<file path="config.mk">
export PLATFORM = ihp-sg13g2
export DESIGN_NAME = immediate_encoder
export DESIGN_NICKNAME = d
export VERILOG_FILES = /design/src/rtl/immediate_encoder.sv
export SDC_FILE = /design/constraint.sdc
export NUM_CORES = 1
export LEC_CHECK = 0
export BUFFER_PORTS_ARGS = -buffer_cell sg13g2_buf_2
export CORE_AREA = 24 24 208 284
export DETAILED_ROUTE_END_ITERATION = 8
export DIE_AREA = 0 0 232 308
export GPL_TIMING_DRIVEN = 0
export PLACE_DENSITY = 0.56
export SYNTH_ARGS = -nofsm -noshare
export SYNTH_HDL_FRONTEND = slang
export SYNTH_SLANG_ARGS = --single-unit
</file>
<file path="constraint.sdc">
create_clock -name clk -period 1 [get_ports clk]
set_input_delay 0.1 -clock clk [delete_from_list [all_inputs] [get_ports clk]]
set_output_delay 0.1 -clock clk [all_outputs]
set_load 0.1 [all_outputs]
</file>
<file path="src/rtl/immediate_encoder.sv">
// immediate_encoder: packs opcode, register fields, funct fields and a 32-bit
// immediate into an RV32I instruction word (inverse of the immediate decoder).
// Two-stage valid/ready pipeline:
//   stage 1 - register request, classify format, range-check immediate
//   stage 2 - assemble the word (or NOP_WORD on error), hold under backpressure
// Optional build macro: ENCODER_RANGE_CHECK_EN
//   defined   : immediates outside their field range are flagged as errors
//   undefined : immediates are truncated to the field, only bad opcodes error
module immediate_encoder #(
  parameter int          CNT_W    = 16,
  parameter logic [31:0] NOP_WORD = 32'h0000_0013
) (
  input  logic             clk,
  input  logic             reset,
  input  logic             valid_i,
  output logic             ready_o,
  input  logic [6:0]       op_i,
  input  logic [4:0]       rd_i,
  input  logic [4:0]       rs1_i,
  input  logic [4:0]       rs2_i,
  input  logic [2:0]       funct3_i,
  input  logic [6:0]       funct7_i,
  input  logic [31:0]      immediate_i,
  output logic             valid_o,
  input  logic             ready_i,
  output logic [31:0]      instruction_o,
  output logic             error_o,
  output logic [CNT_W-1:0] count_o,
  output logic [CNT_W-1:0] err_count_o
);

  localparam int STAGES = 2;

  typedef enum logic [2:0] {
    FMT_I,
    FMT_S,
    FMT_B,
    FMT_U,
    FMT_J,
    FMT_R,
    FMT_BAD
  } fmt_e;

  typedef struct packed {
    logic [6:0]  op;
    logic [4:0]  rd;
    logic [4:0]  rs1;
    logic [4:0]  rs2;
    logic [2:0]  funct3;
    logic [6:0]  funct7;
    logic [31:0] imm;
  } req_t;

  typedef struct packed {
    logic [31:0] word;
    logic        err;
  } rsp_t;

  // vld_pipe[1] = stage 1 occupied, vld_pipe[2] = stage 2 occupied
  logic [STAGES:1] vld_pipe;

  req_t  in_req;
  fmt_e  in_fmt;
  logic  in_range_ok;
  logic  in_fire;

  req_t  s1_req;
  fmt_e  s1_fmt;
  logic  s1_err;
  logic  s2_adv;
  logic  s1_move;

  logic [31:0] asm_word;
  rsp_t        s2_rsp;
  logic        out_fire;

  // ------------------------------------------------------------------
  // Format classification by opcode
  // ------------------------------------------------------------------
  function automatic fmt_e classify(input logic [6:0] op);
    case (op)
      7'h13, 7'h03, 7'h67: return FMT_I;
      7'h23:               return FMT_S;
      7'h63:               return FMT_B;
      7'h37:               return FMT_U;
      7'h6F:               return FMT_J;
      7'h33:               return FMT_R;
      default:             return FMT_BAD;
    endcase
  endfunction

`ifdef ENCODER_RANGE_CHECK_EN
  // True when every bit of the vector equals every other (a pure sign copy)
  function automatic logic all_same(input logic [20:0] v, input int n);
    logic ones;
    logic zeros;
    ones  = 1'b1;
    zeros = 1'b1;
    for (int b = 0; b < 21; b++) begin
      if (b < n) begin
        ones  = ones  & v[b];
        zeros = zeros & ~v[b];
      end
    end
    return ones | zeros;
  endfunction

  // Immediate must fit the field it is packed into; R ignores the immediate
  function automatic logic range_ok(input fmt_e fmt, input logic [31:0] imm);
    case (fmt)
      FMT_I, FMT_S: return all_same(imm[31:11], 21);
      FMT_B:        return !imm[0] && all_same({1'b0, imm[31:12]}, 20);
      FMT_J:        return !imm[0] && all_same({9'd0, imm[31:20]}, 12);
      FMT_U:        return imm[11:0] == 12'd0;
      default:      return 1'b1;
    endcase
  endfunction

  assign in_range_ok = range_ok(in_fmt, immediate_i);
`else
  // Without range checking the immediate is simply truncated to its field
  assign in_range_ok = 1'b1;
`endif

  // ------------------------------------------------------------------
  // Handshake
  // ------------------------------------------------------------------
  assign s2_adv   = !vld_pipe[2] || ready_i;
  assign ready_o  = !vld_pipe[1] || s2_adv;
  assign in_fire  = valid_i && ready_o;
  assign s1_move  = vld_pipe[1] && s2_adv;
  assign out_fire = vld_pipe[2] && ready_i;
  assign valid_o  = vld_pipe[2];

  assign in_req = '{op:     op_i,
                    rd:     rd_i,
                    rs1:    rs1_i,
                    rs2:    rs2_i,
                    funct3: funct3_i,
                    funct7: funct7_i,
                    imm:    immediate_i};
  assign in_fmt = classify(op_i);

  // Valid pipeline: stage 1 refills whenever it can accept, stage 2 whenever it can advance
  always_ff @(posedge clk) begin
    if (reset) begin
      vld_pipe <= '0;
    end else begin
      if (ready_o) vld_pipe[1] <= valid_i;
      if (s2_adv)  vld_pipe[2] <= vld_pipe[1];
    end
  end

  // Stage 1 payload: captured request plus its format and error flag
  always_ff @(posedge clk) begin
    if (in_fire) begin
      s1_req <= in_req;
      s1_fmt <= in_fmt;
      s1_err <= (in_fmt == FMT_BAD) || !in_range_ok;
    end
  end

  // ------------------------------------------------------------------
  // Stage 2 field packing
  // ------------------------------------------------------------------
  // Scatter immediate bits into the format-specific instruction fields
  always_comb begin
    asm_word = NOP_WORD;
    case (s1_fmt)
      FMT_I: asm_word = {s1_req.imm[11:0], s1_req.rs1, s1_req.funct3,
                         s1_req.rd, s1_req.op};
      FMT_S: asm_word = {s1_req.imm[11:5], s1_req.rs2, s1_req.rs1,
                         s1_req.funct3, s1_req.imm[4:0], s1_req.op};
      FMT_B: asm_word = {s1_req.imm[12], s1_req.imm[10:5], s1_req.rs2,
                         s1_req.rs1, s1_req.funct3, s1_req.imm[4:1],
                         s1_req.imm[11], s1_req.op};
      FMT_U: asm_word = {s1_req.imm[31:12], s1_req.rd, s1_req.op};
      FMT_J: asm_word = {s1_req.imm[20], s1_req.imm[10:1], s1_req.imm[11],
                         s1_req.imm[19:12], s1_req.rd, s1_req.op};
      FMT_R: asm_word = {s1_req.funct7, s1_req.rs2, s1_req.rs1,
                         s1_req.funct3, s1_req.rd, s1_req.op};
      default: asm_word = NOP_WORD;
    endcase
  end

  // Stage 2 register: loads only when stage 1 moves, so it holds under backpressure
  always_ff @(posedge clk) begin
    if (reset) begin
      s2_rsp <= '0;
    end else if (s1_move) begin
      s2_rsp.word <= s1_err ? NOP_WORD : asm_word;
      s2_rsp.err  <= s1_err;
    end
  end

  assign instruction_o = s2_rsp.word;
  assign error_o       = s2_rsp.err;

  // Delivered-word and error counters, wrapping naturally at 2^CNT_W
  always_ff @(posedge clk) begin
    if (reset) begin
      count_o     <= '0;
      err_count_o <= '0;
    end else if (out_fire) begin
      count_o <= count_o + CNT_W'(1);
      if (s2_rsp.err) err_count_o <= err_count_o + CNT_W'(1);
    end
  end

endmodule

</file>
==> flow_metrics.env, run 1 <==
export IMPL_clk_path_buf_depth=3
export IMPL_relSlewSlack=0.902
export IMPL_rsz0062_at_grt="yes"
export IMPL_synthTopCellsByArea="dfrbpq_1, mux2_1, nand2_1, a221oi_1, o21ai_1"
export IMPL_antenna_found_initial=0
export IMPL_core_rowCount=68
export IMPL_synth_top_flop_cell="dfrbpq_1"
export IMPL_avgRoutedWirePerCell_um=28.9
export IMPL_tightestPinTransition_ns=0.245
export IMPL_final_max_slew_violation_count=0
export IMPL_portBuffers=132
export IMPL_synth_area_leader_cell="dfrbpq_1"
export IMPL_drv_cap=0
export IMPL_critPathKind="register to register"
export IMPL_nWellTaps=0
export IMPL_gp_congestion=0.522
export IMPL_firstDrtPassIters=4
export IMPL_synth_seq_cells=135
export IMPL_dieArea_um2=71500
export IMPL_final_cell_mix="buf_2, tiehi, dfrbpq_1, mux2_1, dlygate4sd3_1"
export IMPL_max_freq_mhz=896
export IMPL_final_common_cell="buf_2"
export IMPL_cp_start_kind="register"
export IMPL_metal2Wirelength_um=17800
export IMPL_final_instance_count_excl_fill=1062
export IMPL_first_iter_violations=196
export IMPL_syn2layout_area_growth_pct=61.1
export IMPL_vias=5509
export IMPL_postRouteAntennaNets=0
export IMPL_fin_nets=1122
export IMPL_io_pins=135
export IMPL_via_per_inst=5.19
export IMPL_numClockSinks=135
export IMPL_violations="fanout limit, setup timing"
export IMPL_critPathArrivalTime_ns=1.35
export IMPL_place_hpwl_um=23500
export IMPL_syn_area_per_cell_um2=19.8
export IMPL_fin_crit_sh=1.12
export IMPL_clkTransAtPathRegs_ns=0.02
export IMPL_netlist_instances=589
export IMPL_fp_dieW_um=232
export IMPL_grt_pass1_vias=5847
export IMPL_initial_utilization=0.247
export IMPL_vdd_drop_max_v=0.0140
export IMPL_grt_ovfl_total=0
export IMPL_critPathCaptureType="register"
export IMPL_root_buffer="buf_8"
export IMPL_synth_distinct_cells=32
export IMPL_layout_setup_ws_ns=-0.116
export IMPL_n_antenna_cell=0
export IMPL_core_area_um2=47300
export IMPL_hold_viol=0
export IMPL_grtUsageTotal=0.0570
export IMPL_num_fill_cells=2878
export IMPL_post_place_ws_ns=-0.925
export IMPL_ff2ff_setup_slack_ns=-0.12
export IMPL_metal4_length_um=267
export IMPL_yosysWarnings=1
export IMPL_dp_cells=892
export IMPL_drcViolationCount=0
export IMPL_routed_wl_um=30700
export IMPL_drv_fanout=1
export IMPL_setup_violations=111
export IMPL_metal3_length_um=12600
export IMPL_drive_gt1_frac=0.301
export IMPL_htree_num_levels=5
export IMPL_min_path_type="input port to register"
export IMPL_clock_latency_ns=0.37
export IMPL_synth_top_area_frac=0.567
export IMPL_cts_buffers=49
export IMPL_grt_pass1_wl_um=44700
export IMPL_synth_seq_area_share=0.567
export IMPL_grt_max_degree=17
export IMPL_die_h_um=308
export IMPL_finalPower_mw=16.1
export IMPL_worst_clock_skew_ns=0.00848
export IMPL_status="finished, violations left"
export IMPL_netlist_area_um2=11700
export IMPL_path_max_fanout=7
export IMPL_powerDensity_nw_per_um2=855
export IMPL_p_leak_nw=1950
export IMPL_cp_data_required_time_ns=1.24
export IMPL_layout_min_cycle_time_ns=1.12
export IMPL_cts_tree="done"
-- layer usage --
metal	GRT usage	share of wire
Metal5	0	0.000033
Metal4	0	0.0087
Metal2	0.150	0.58
Metal3	0.0850	0.41
-- Yosys cell counts, drive strengths merged, types with 18 or more instances --
cell type	n
dfrbpq	135
mux2	71
buf	47
nand2	43
nor2	30
o21ai	28
nand3	27
a21oi	25
a22oi	23
nor2b	19
a221oi	18
inv	18
-- sequential cells by signal, indices dropped and copies added, names as in the netlist --
| register | flops |
|---|---|
| instruction_o | 32 |
| s1_err | 1 |
| s1_req | 64 |
| s1_fmt | 3 |
| vld_pipe | 2 |
| err_count_o | 16 |
| error_o | 1 |
| count_o | 16 |
-- logic make-up after synthesis --
group,share of synthesized area
simple gates,0.146
flops,0.567
compound gates,0.102
mux,0.110
buf+inv,0.0482
xor+xnor,0.0261
other cells,0.000622
-- where the power goes --
part / switching [mW] / internal (mW)
combinational: 0.627 / 0.842
sequential: 0.153 / 7.63
clock: 2.04 / 4.79
-- worst max-delay path, cell delays in order, from the launching register on --
cell and delay [ns]:
dfrbpq_2 0.21, buf_16 0.08, nand3_1 0.08, buf_4 0.11, buf_16 0.08, nor3_2 0.12
buf_2 0.13, nand4_1 0.10, a21oi_1 0.08
-- final timing paths --
kind / startpoint / endpoint / cells after the start
min: ready_i / count_o[1]$_SDFFE_PP0P_ / 5
min reg2reg: s1_req[59]$_DFFE_PP_ / s1_req[59]$_DFFE_PP_ / 2
max reg2reg: vld_pipe[2]$_SDFFE_PP0P_ / err_count_o[14]$_SDFFE_PP0P_ / 8
max: vld_pipe[2]$_SDFFE_PP0P_ / err_count_o[14]$_SDFFE_PP0P_ / 8
-- metrics by stage --
step | hold slack (ns) | area [µm²] | TNS [ns] | util
after floorplan | 0.203 | 12900 | -59.58 | -
after global placement | 0.273 | 14100 | -6.52 | 0.299
after detailed placement | 0.277 | 14400 | -71.94 | 0.304
after CTS | 0.138 | 18400 | -8.48 | 0.390
after global routing | 0.154 | 18800 | -15.16 | 0.398
final | 0.161 | 18800 | -5.66 | 0.398
-- final cells by class --
| cell class | count | area, µm² | area share |
|---|---|---|---|
| Sequential cell | 135 | 6670 | 0.354 |
| Multi-Input combinational cell | 388 | 4620 | 0.246 |
| Timing Repair Buffer | 286 | 4060 | 0.216 |
| Clock buffer | 52 | 1530 | 0.0811 |
| Tie cell | 135 | 980 | 0.0521 |
| Buffer | 41 | 809 | 0.0430 |
| Inverter | 18 | 102 | 0.00540 |
| Clock inverter | 7 | 38.1 | 0.00203 |
-- what timing repair did --
item / CTS / global route
endpoints found under the hold margin: 69 / 0
setup buffers: 37 / 20
setup endpoints to repair: 130 / 129
hold buffers: 67 / 0
pin swaps: 43 / 29
resized for setup: 134 / 40
cloned: 0 / 0
Power figures use the tool's default switching activity.
==> inputs of run 2 (changes only) <==
CORE_AREA = 24 24 267 222   (was 24 24 208 284)
DIE_AREA = 0 0 291 246   (was 0 0 232 308)
==> run 2 against run 1 <==
The flow still finishes with violations (fanout limit, setup timing). Register-to-register slack worse by 0.04 ns. Non-clock buffer count is 1 higher. Clock-buffer cell count did not move. Critical endpoint is now count_o[8]$_SDFFE_PP0P_. Largest cell class unchanged.
==> flow_metrics.env, run 2 (synthesis gave the netlist of run 1 again) <==
export IMPL_grt_max_degree=17
export IMPL_core_area_um2=46800
export IMPL_vias=5526
export IMPL_final_common_cell="buf_2"
export IMPL_portBuffers=132
export IMPL_vdd_drop_max_v=0.0150
export IMPL_grt_pass1_wl_um=46900
export IMPL_first_iter_violations=230
export IMPL_io_pins=135
export IMPL_path_max_fanout=6
export IMPL_initial_utilization=0.249
export IMPL_powerDensity_nw_per_um2=855
export IMPL_routed_wl_um=32000
export IMPL_r2r_cells=8
export IMPL_cp_startpoint="vld_pipe[2]$_SDFFE_PP0P_"
export IMPL_timing_hold_ws_ns=0.0907
export IMPL_final_util=0.403
export IMPL_n_antenna_cell=0
export IMPL_critPathCaptureType="register"
export IMPL_final_max_slew_violation_count=0
export IMPL_gr_usage_metal2=0.135
export IMPL_gr_max_usage_layer="Metal2"
export IMPL_drcViolationCount=0
export IMPL_cts_tree="done"
export IMPL_gp_congestion=0.510
export IMPL_clock_latency_ns=0.37
export IMPL_fp_dieW_um=291
export IMPL_avgRoutedWirePerCell_um=30.1
export IMPL_rsz0062_at_grt="yes"
export IMPL_layout_setup_ws_ns=-0.155
export IMPL_crit_end="count_o[8]$_SDFFE_PP0P_"
export IMPL_clk_path_buf_depth=3
export IMPL_fin_nets=1123
export IMPL_tightestPinTransition_ns=0.253
export IMPL_numClockSinks=135
export IMPL_num_fill_cells=2863
export IMPL_p_leak_nw=1910
export IMPL_ff2ff_setup_slack_ns=-0.15
export IMPL_use_metal4=0.000594
export IMPL_grt_ovfl_total=0
export IMPL_grt_pass1_vias=6071
export IMPL_place_hpwl_um=24400
export IMPL_die_h_um=246
export IMPL_nWellTaps=0
export IMPL_r2r_start="vld_pipe[2]$_SDFFE_PP0P_"
export IMPL_rr_endpoint="count_o[8]$_SDFFE_PP0P_"
export IMPL_worst_clock_skew_ns=0.00791
export IMPL_layout_min_cycle_time_ns=1.15
export IMPL_drive_gt1_frac=0.310
export IMPL_relSlewSlack=0.899
export IMPL_crit_path_top_delay_cell="dfrbpq_2"
export IMPL_core_rowCount=51
export IMPL_min_path_type="input port to register"
export IMPL_final_cell_mix="buf_2, tiehi, dfrbpq_1, mux2_1, buf_8"
export IMPL_antenna_found_initial=0
export IMPL_via_per_inst=5.20
export IMPL_status="finished, violations left"
export IMPL_fin_crit_sh=1.15
export IMPL_dieArea_um2=71600
export IMPL_hold_viol=0
export IMPL_cp_cell_sequence="buf_16 > and4_1 > buf_8 > nand3_1 > buf_4 > buf_1 > or3_1 > a21oi_2"
export IMPL_root_buffer="buf_8"
export IMPL_cp_data_required_time_ns=1.24
export IMPL_firstDrtPassIters=4
export IMPL_max_freq_mhz=866
export IMPL_cp_start_kind="register"
export IMPL_slowest_delay_ns=0.21
export IMPL_use_metal3=0.102
export IMPL_syn2layout_area_growth_pct=61.7
export IMPL_largest_reg_flops=64
export IMPL_drv_fanout=1
export IMPL_postRouteAntennaNets=0
export IMPL_clkTransAtPathRegs_ns=0.03
export IMPL_grtUsageTotal=0.0588
export IMPL_drv_cap=0
export IMPL_htree_num_levels=5
export IMPL_critPathArrivalTime_ns=1.40
export IMPL_violations="fanout limit, setup timing"
export IMPL_cts_buffers=49
export IMPL_setup_violations=107
export IMPL_regMostFlops="s1_req"
export IMPL_critPathKind="register to register"
==> run 2: cell types whose count changed in the layout (fill, tap and decap cells not counted), sizes merged <==
cell	change
dlygate4sd3	-2
buf	+3
==> run 2: report_power, final <==
part           switching (mW)  internal [mW]  total [mW]
logic                   0.639          0.851        1.49
registers               0.157           7.63        7.79
clock network            2.07           4.79        6.86
==> run 2: critical path: cells and delay by family, from the launching register on <==
family	cells	cell delay, ns
AO/OA/AOI/OAI	1	0.07
buffers and inverters	4	0.36
flip-flops	1	0.21
AND/OR/NAND/NOR	3	0.38
==> run 2: metrics by stage <==
step | std cells | total power, mW | instance area [µm²] | worst slack (ns) | setup TNS (ns)
6_report | 1063 | 16.1 | 18900 | -0.155 | -6.62
5_1_grt | 1063 | 16.6 | 18900 | -0.223 | -15.01
4_1_cts | 1054 | 16.2 | 18600 | -0.163 | -10.69
3_5_place_dp | 892 | 8.86 | 14400 | -0.906 | -71.46
3_3_place_gp | 855 | 8.80 | 14100 | -0.250 | -6.90
2_1_floorplan | 723 | 8.49 | 12900 | -0.798 | -59.58
==> run 2: worst min-delay path by stage <==
stage          depth (start not counted)                        endpoint                      startpoint
2_1_floorplan                          2        vld_pipe[1]$_SDFFE_PP0P_                         valid_i
3_3_place_gp                           2  instruction_o[20]$_SDFFE_PP0P_  instruction_o[20]$_SDFFE_PP0P_
3_5_place_dp                           2  instruction_o[19]$_SDFFE_PP0P_  instruction_o[19]$_SDFFE_PP0P_
4_1_cts                                5     err_count_o[0]$_SDFFE_PP0P_                         ready_i
5_1_grt                                5     err_count_o[0]$_SDFFE_PP0P_                         ready_i
6_report                               5     err_count_o[0]$_SDFFE_PP0P_                         ready_i
==> run 2: routing by layer <==
metal	share of wire	wire length [µm]	up-vias
Metal2	0.52	16700	2445
Metal4	0.010	333	2
Metal3	0.46	14900	58
Metal1	-	-	3021
Metal5	0.00066	21	-
==> run 2: layout make-up <==
class,instances,area [µm²],share of cell area
timing repair buffer,286,4100,0.217
tie,135,980,0.0519
clock buffer,52,1530,0.0809
clock inverter,7,38.1,0.00202
sequential,135,6670,0.353
multi-input combinational,388,4650,0.246
buffer,42,815,0.0432
inverter,18,102,0.00538
==> run 2: repair_timing <==
action	CTS	global route
gates cloned	0	0
endpoints found under the setup margin	129	128
resized for setup	150	33
setup buffers	41	16
pin swaps	47	34
hold buffers	65	0
hold endpoints to repair	67	0
==> inputs of run 3 (changes only) <==
PLACE_DENSITY = 0.42   (was 0.56)
==> run 3 against run 2 <==
The run still ends with fanout limit, setup timing unresolved. Non-clock buffer count stayed put. Via count is 1.7% lower. Critical path depth is 1 higher. Routed wire length is 0.45% lower. Clock-buffer cell count is 1 higher. Highest routed layer is now Metal4.
==> flow_metrics.env, run 3 (synthesis gave the netlist of run 1 again) <==
export IMPL_drv_cap=0
export IMPL_numClockSinks=135
export IMPL_avgRoutedWirePerCell_um=29.9
export IMPL_metal2Wirelength_um=17100
export IMPL_cp_start_kind="register"
export IMPL_switchingPower_mw=2.88
export IMPL_grt_max_degree=17
export IMPL_grt_pass1_wl_um=46600
export IMPL_p_leak_nw=1910
export IMPL_fin_crit_sh=1.16
export IMPL_post_place_ws_ns=-0.904
export IMPL_hold_viol=0
export IMPL_worst_clock_skew_ns=0.00614
export IMPL_largest_reg_flops=64
export IMPL_place_hpwl_um=23900
export IMPL_max_freq_mhz=861
export IMPL_drive_gt1_frac=0.309
export IMPL_num_fill_cells=2874
export IMPL_grt_ovfl_total=0
export IMPL_p_comb_frac=0.091
export IMPL_firstDrtPassIters=4
export IMPL_critPathCaptureType="register"
export IMPL_metal4_length_um=148
export IMPL_layout_setup_ws_ns=-0.161
export IMPL_clkTransAtPathRegs_ns=0.03
export IMPL_relSlewSlack=0.887
export IMPL_root_buffer="buf_8"
export IMPL_core_rowCount=51
export IMPL_gp_congestion=0.523
export IMPL_violations="fanout limit, setup timing"
export IMPL_path_max_fanout=8
export IMPL_min_path_type="input port to register"
export IMPL_vdd_drop_max_v=0.00619
export IMPL_portBuffers=132
export IMPL_ff_latch_area_um2=6670
export IMPL_critPathArrivalTime_ns=1.39
export IMPL_grt_pass1_vias=6042
export IMPL_via_per_inst=5.10
export IMPL_powerDensity_nw_per_um2=857
export IMPL_p_sw_frac=0.178
export IMPL_vias=5431
export IMPL_regMostFlops="s1_req"
export IMPL_first_iter_violations=145
export IMPL_final_max_slew_violation_count=0
export IMPL_final_common_cell="buf_2"
export IMPL_postRouteAntennaNets=0
export IMPL_metal3_length_um=14500
export IMPL_grtUsageTotal=0.0587
export IMPL_fin_nets=1123
export IMPL_status="finished, violations left"
export IMPL_final_util=0.403
export IMPL_clkPwrFrac=0.427
export IMPL_routed_wl_um=31800
export IMPL_clk_path_buf_depth=3
export IMPL_cts_buffers=49
export IMPL_rsz0062_at_grt="yes"
export IMPL_dieArea_um2=71600
export IMPL_fp_dieW_um=291
export IMPL_clock_latency_ns=0.37
export IMPL_n_antenna_cell=0
export IMPL_drcViolationCount=0
export IMPL_io_pins=135
export IMPL_multi_input_area_um2=4630
export IMPL_antenna_found_initial=0
export IMPL_final_cell_mix="buf_2, tiehi, dfrbpq_1, mux2_1, buf_8"
export IMPL_syn2layout_area_growth_pct=61.5
export IMPL_htree_num_levels=5
export IMPL_critPathKind="register to register"
export IMPL_finalPower_mw=16.2
export IMPL_placed_area_um2=14400
export IMPL_nWellTaps=0
export IMPL_setup_violations=124
export IMPL_die_h_um=246
export IMPL_cts_tree="done"
export IMPL_initial_utilization=0.249
export IMPL_drv_fanout=1
export IMPL_layout_min_cycle_time_ns=1.16
export IMPL_core_area_um2=46800
export IMPL_postLayoutCellArea_um2=18800
export IMPL_internal_power_mw=13.3
export IMPL_cp_data_required_time_ns=1.23
export IMPL_tightestPinTransition_ns=0.283
export IMPL_seqPwrFrac=0.482
## run 3: path summary, 6_finish.rpt
check             cells after the start                        endpoint  slack (ns)                            from
hold / removal                        4     err_count_o[0]$_SDFFE_PP0P_         0.1                         ready_i
setup / recovery                      9  instruction_o[18]$_SDFFE_PP0P_       -0.16        vld_pipe[2]$_SDFFE_PP0P_
setup reg to reg                      9  instruction_o[18]$_SDFFE_PP0P_       -0.16        vld_pipe[2]$_SDFFE_PP0P_
hold reg to reg                       2  instruction_o[15]$_SDFFE_PP0P_        0.29  instruction_o[15]$_SDFFE_PP0P_
## run 3: critical path, stage by stage (launching register included)
cell and delay (ns):
dfrbpq_2 0.19, buf_8 0.08, buf_16 0.07, nor2b_2 0.08
or4_1 0.19, buf_8 0.10, buf_16 0.08, buf_16 0.07
buf_16 0.07, o21ai_1 0.10
## run 3: final cells by class
type / instances / share of cell area
Sequential cell: 135 / 0.354
Clock inverter: 7 / 0.00202
Buffer: 42 / 0.0428
Tie cell: 135 / 0.0520
Multi-Input combinational cell: 388 / 0.246
Timing Repair Buffer: 286 / 0.217
Clock buffer: 53 / 0.0813
Inverter: 18 / 0.00539
## run 3: layer usage
metal   track usage  share of wire  up-vias
Metal5            0              0        -
Metal4     0.000832         0.0047        0
Metal3        0.100           0.46       26
Metal2        0.137           0.54     2382
Metal1            -              -     3023
## run 3: through the flow
step | cells | TNS (ns) | hold slack, ns
2_1_floorplan | 723 | -59.58 | 0.203
3_3_place_gp | 855 | -10.37 | 0.275
3_5_place_dp | 892 | -69.22 | 0.283
4_1_cts | 1054 | -14.73 | 0.110
5_1_grt | 1064 | -21.86 | 0.0988
6_report | 1064 | -12.75 | 0.0980
## run 3: repair_timing
item / 4_1_cts / 5_1_grt
hold buffers: 66 / 0
endpoints found under the setup margin: 128 / 132
setup buffers: 37 / 16
resized for setup: 136 / 41
endpoints found under the hold margin: 68 / 0
pin swaps: 42 / 42
## run 3: power by group through the flow
stage                     registers (mW)  logic (mW)  clock network, mW
after global placement              7.84       0.984                  0
after CTS                           7.79        1.42               7.06
final                               7.79        1.47               6.90
after global routing                7.82        1.59               7.31
after floorplan                     7.90       0.587                  0
after detailed placement            7.84        1.03                  0
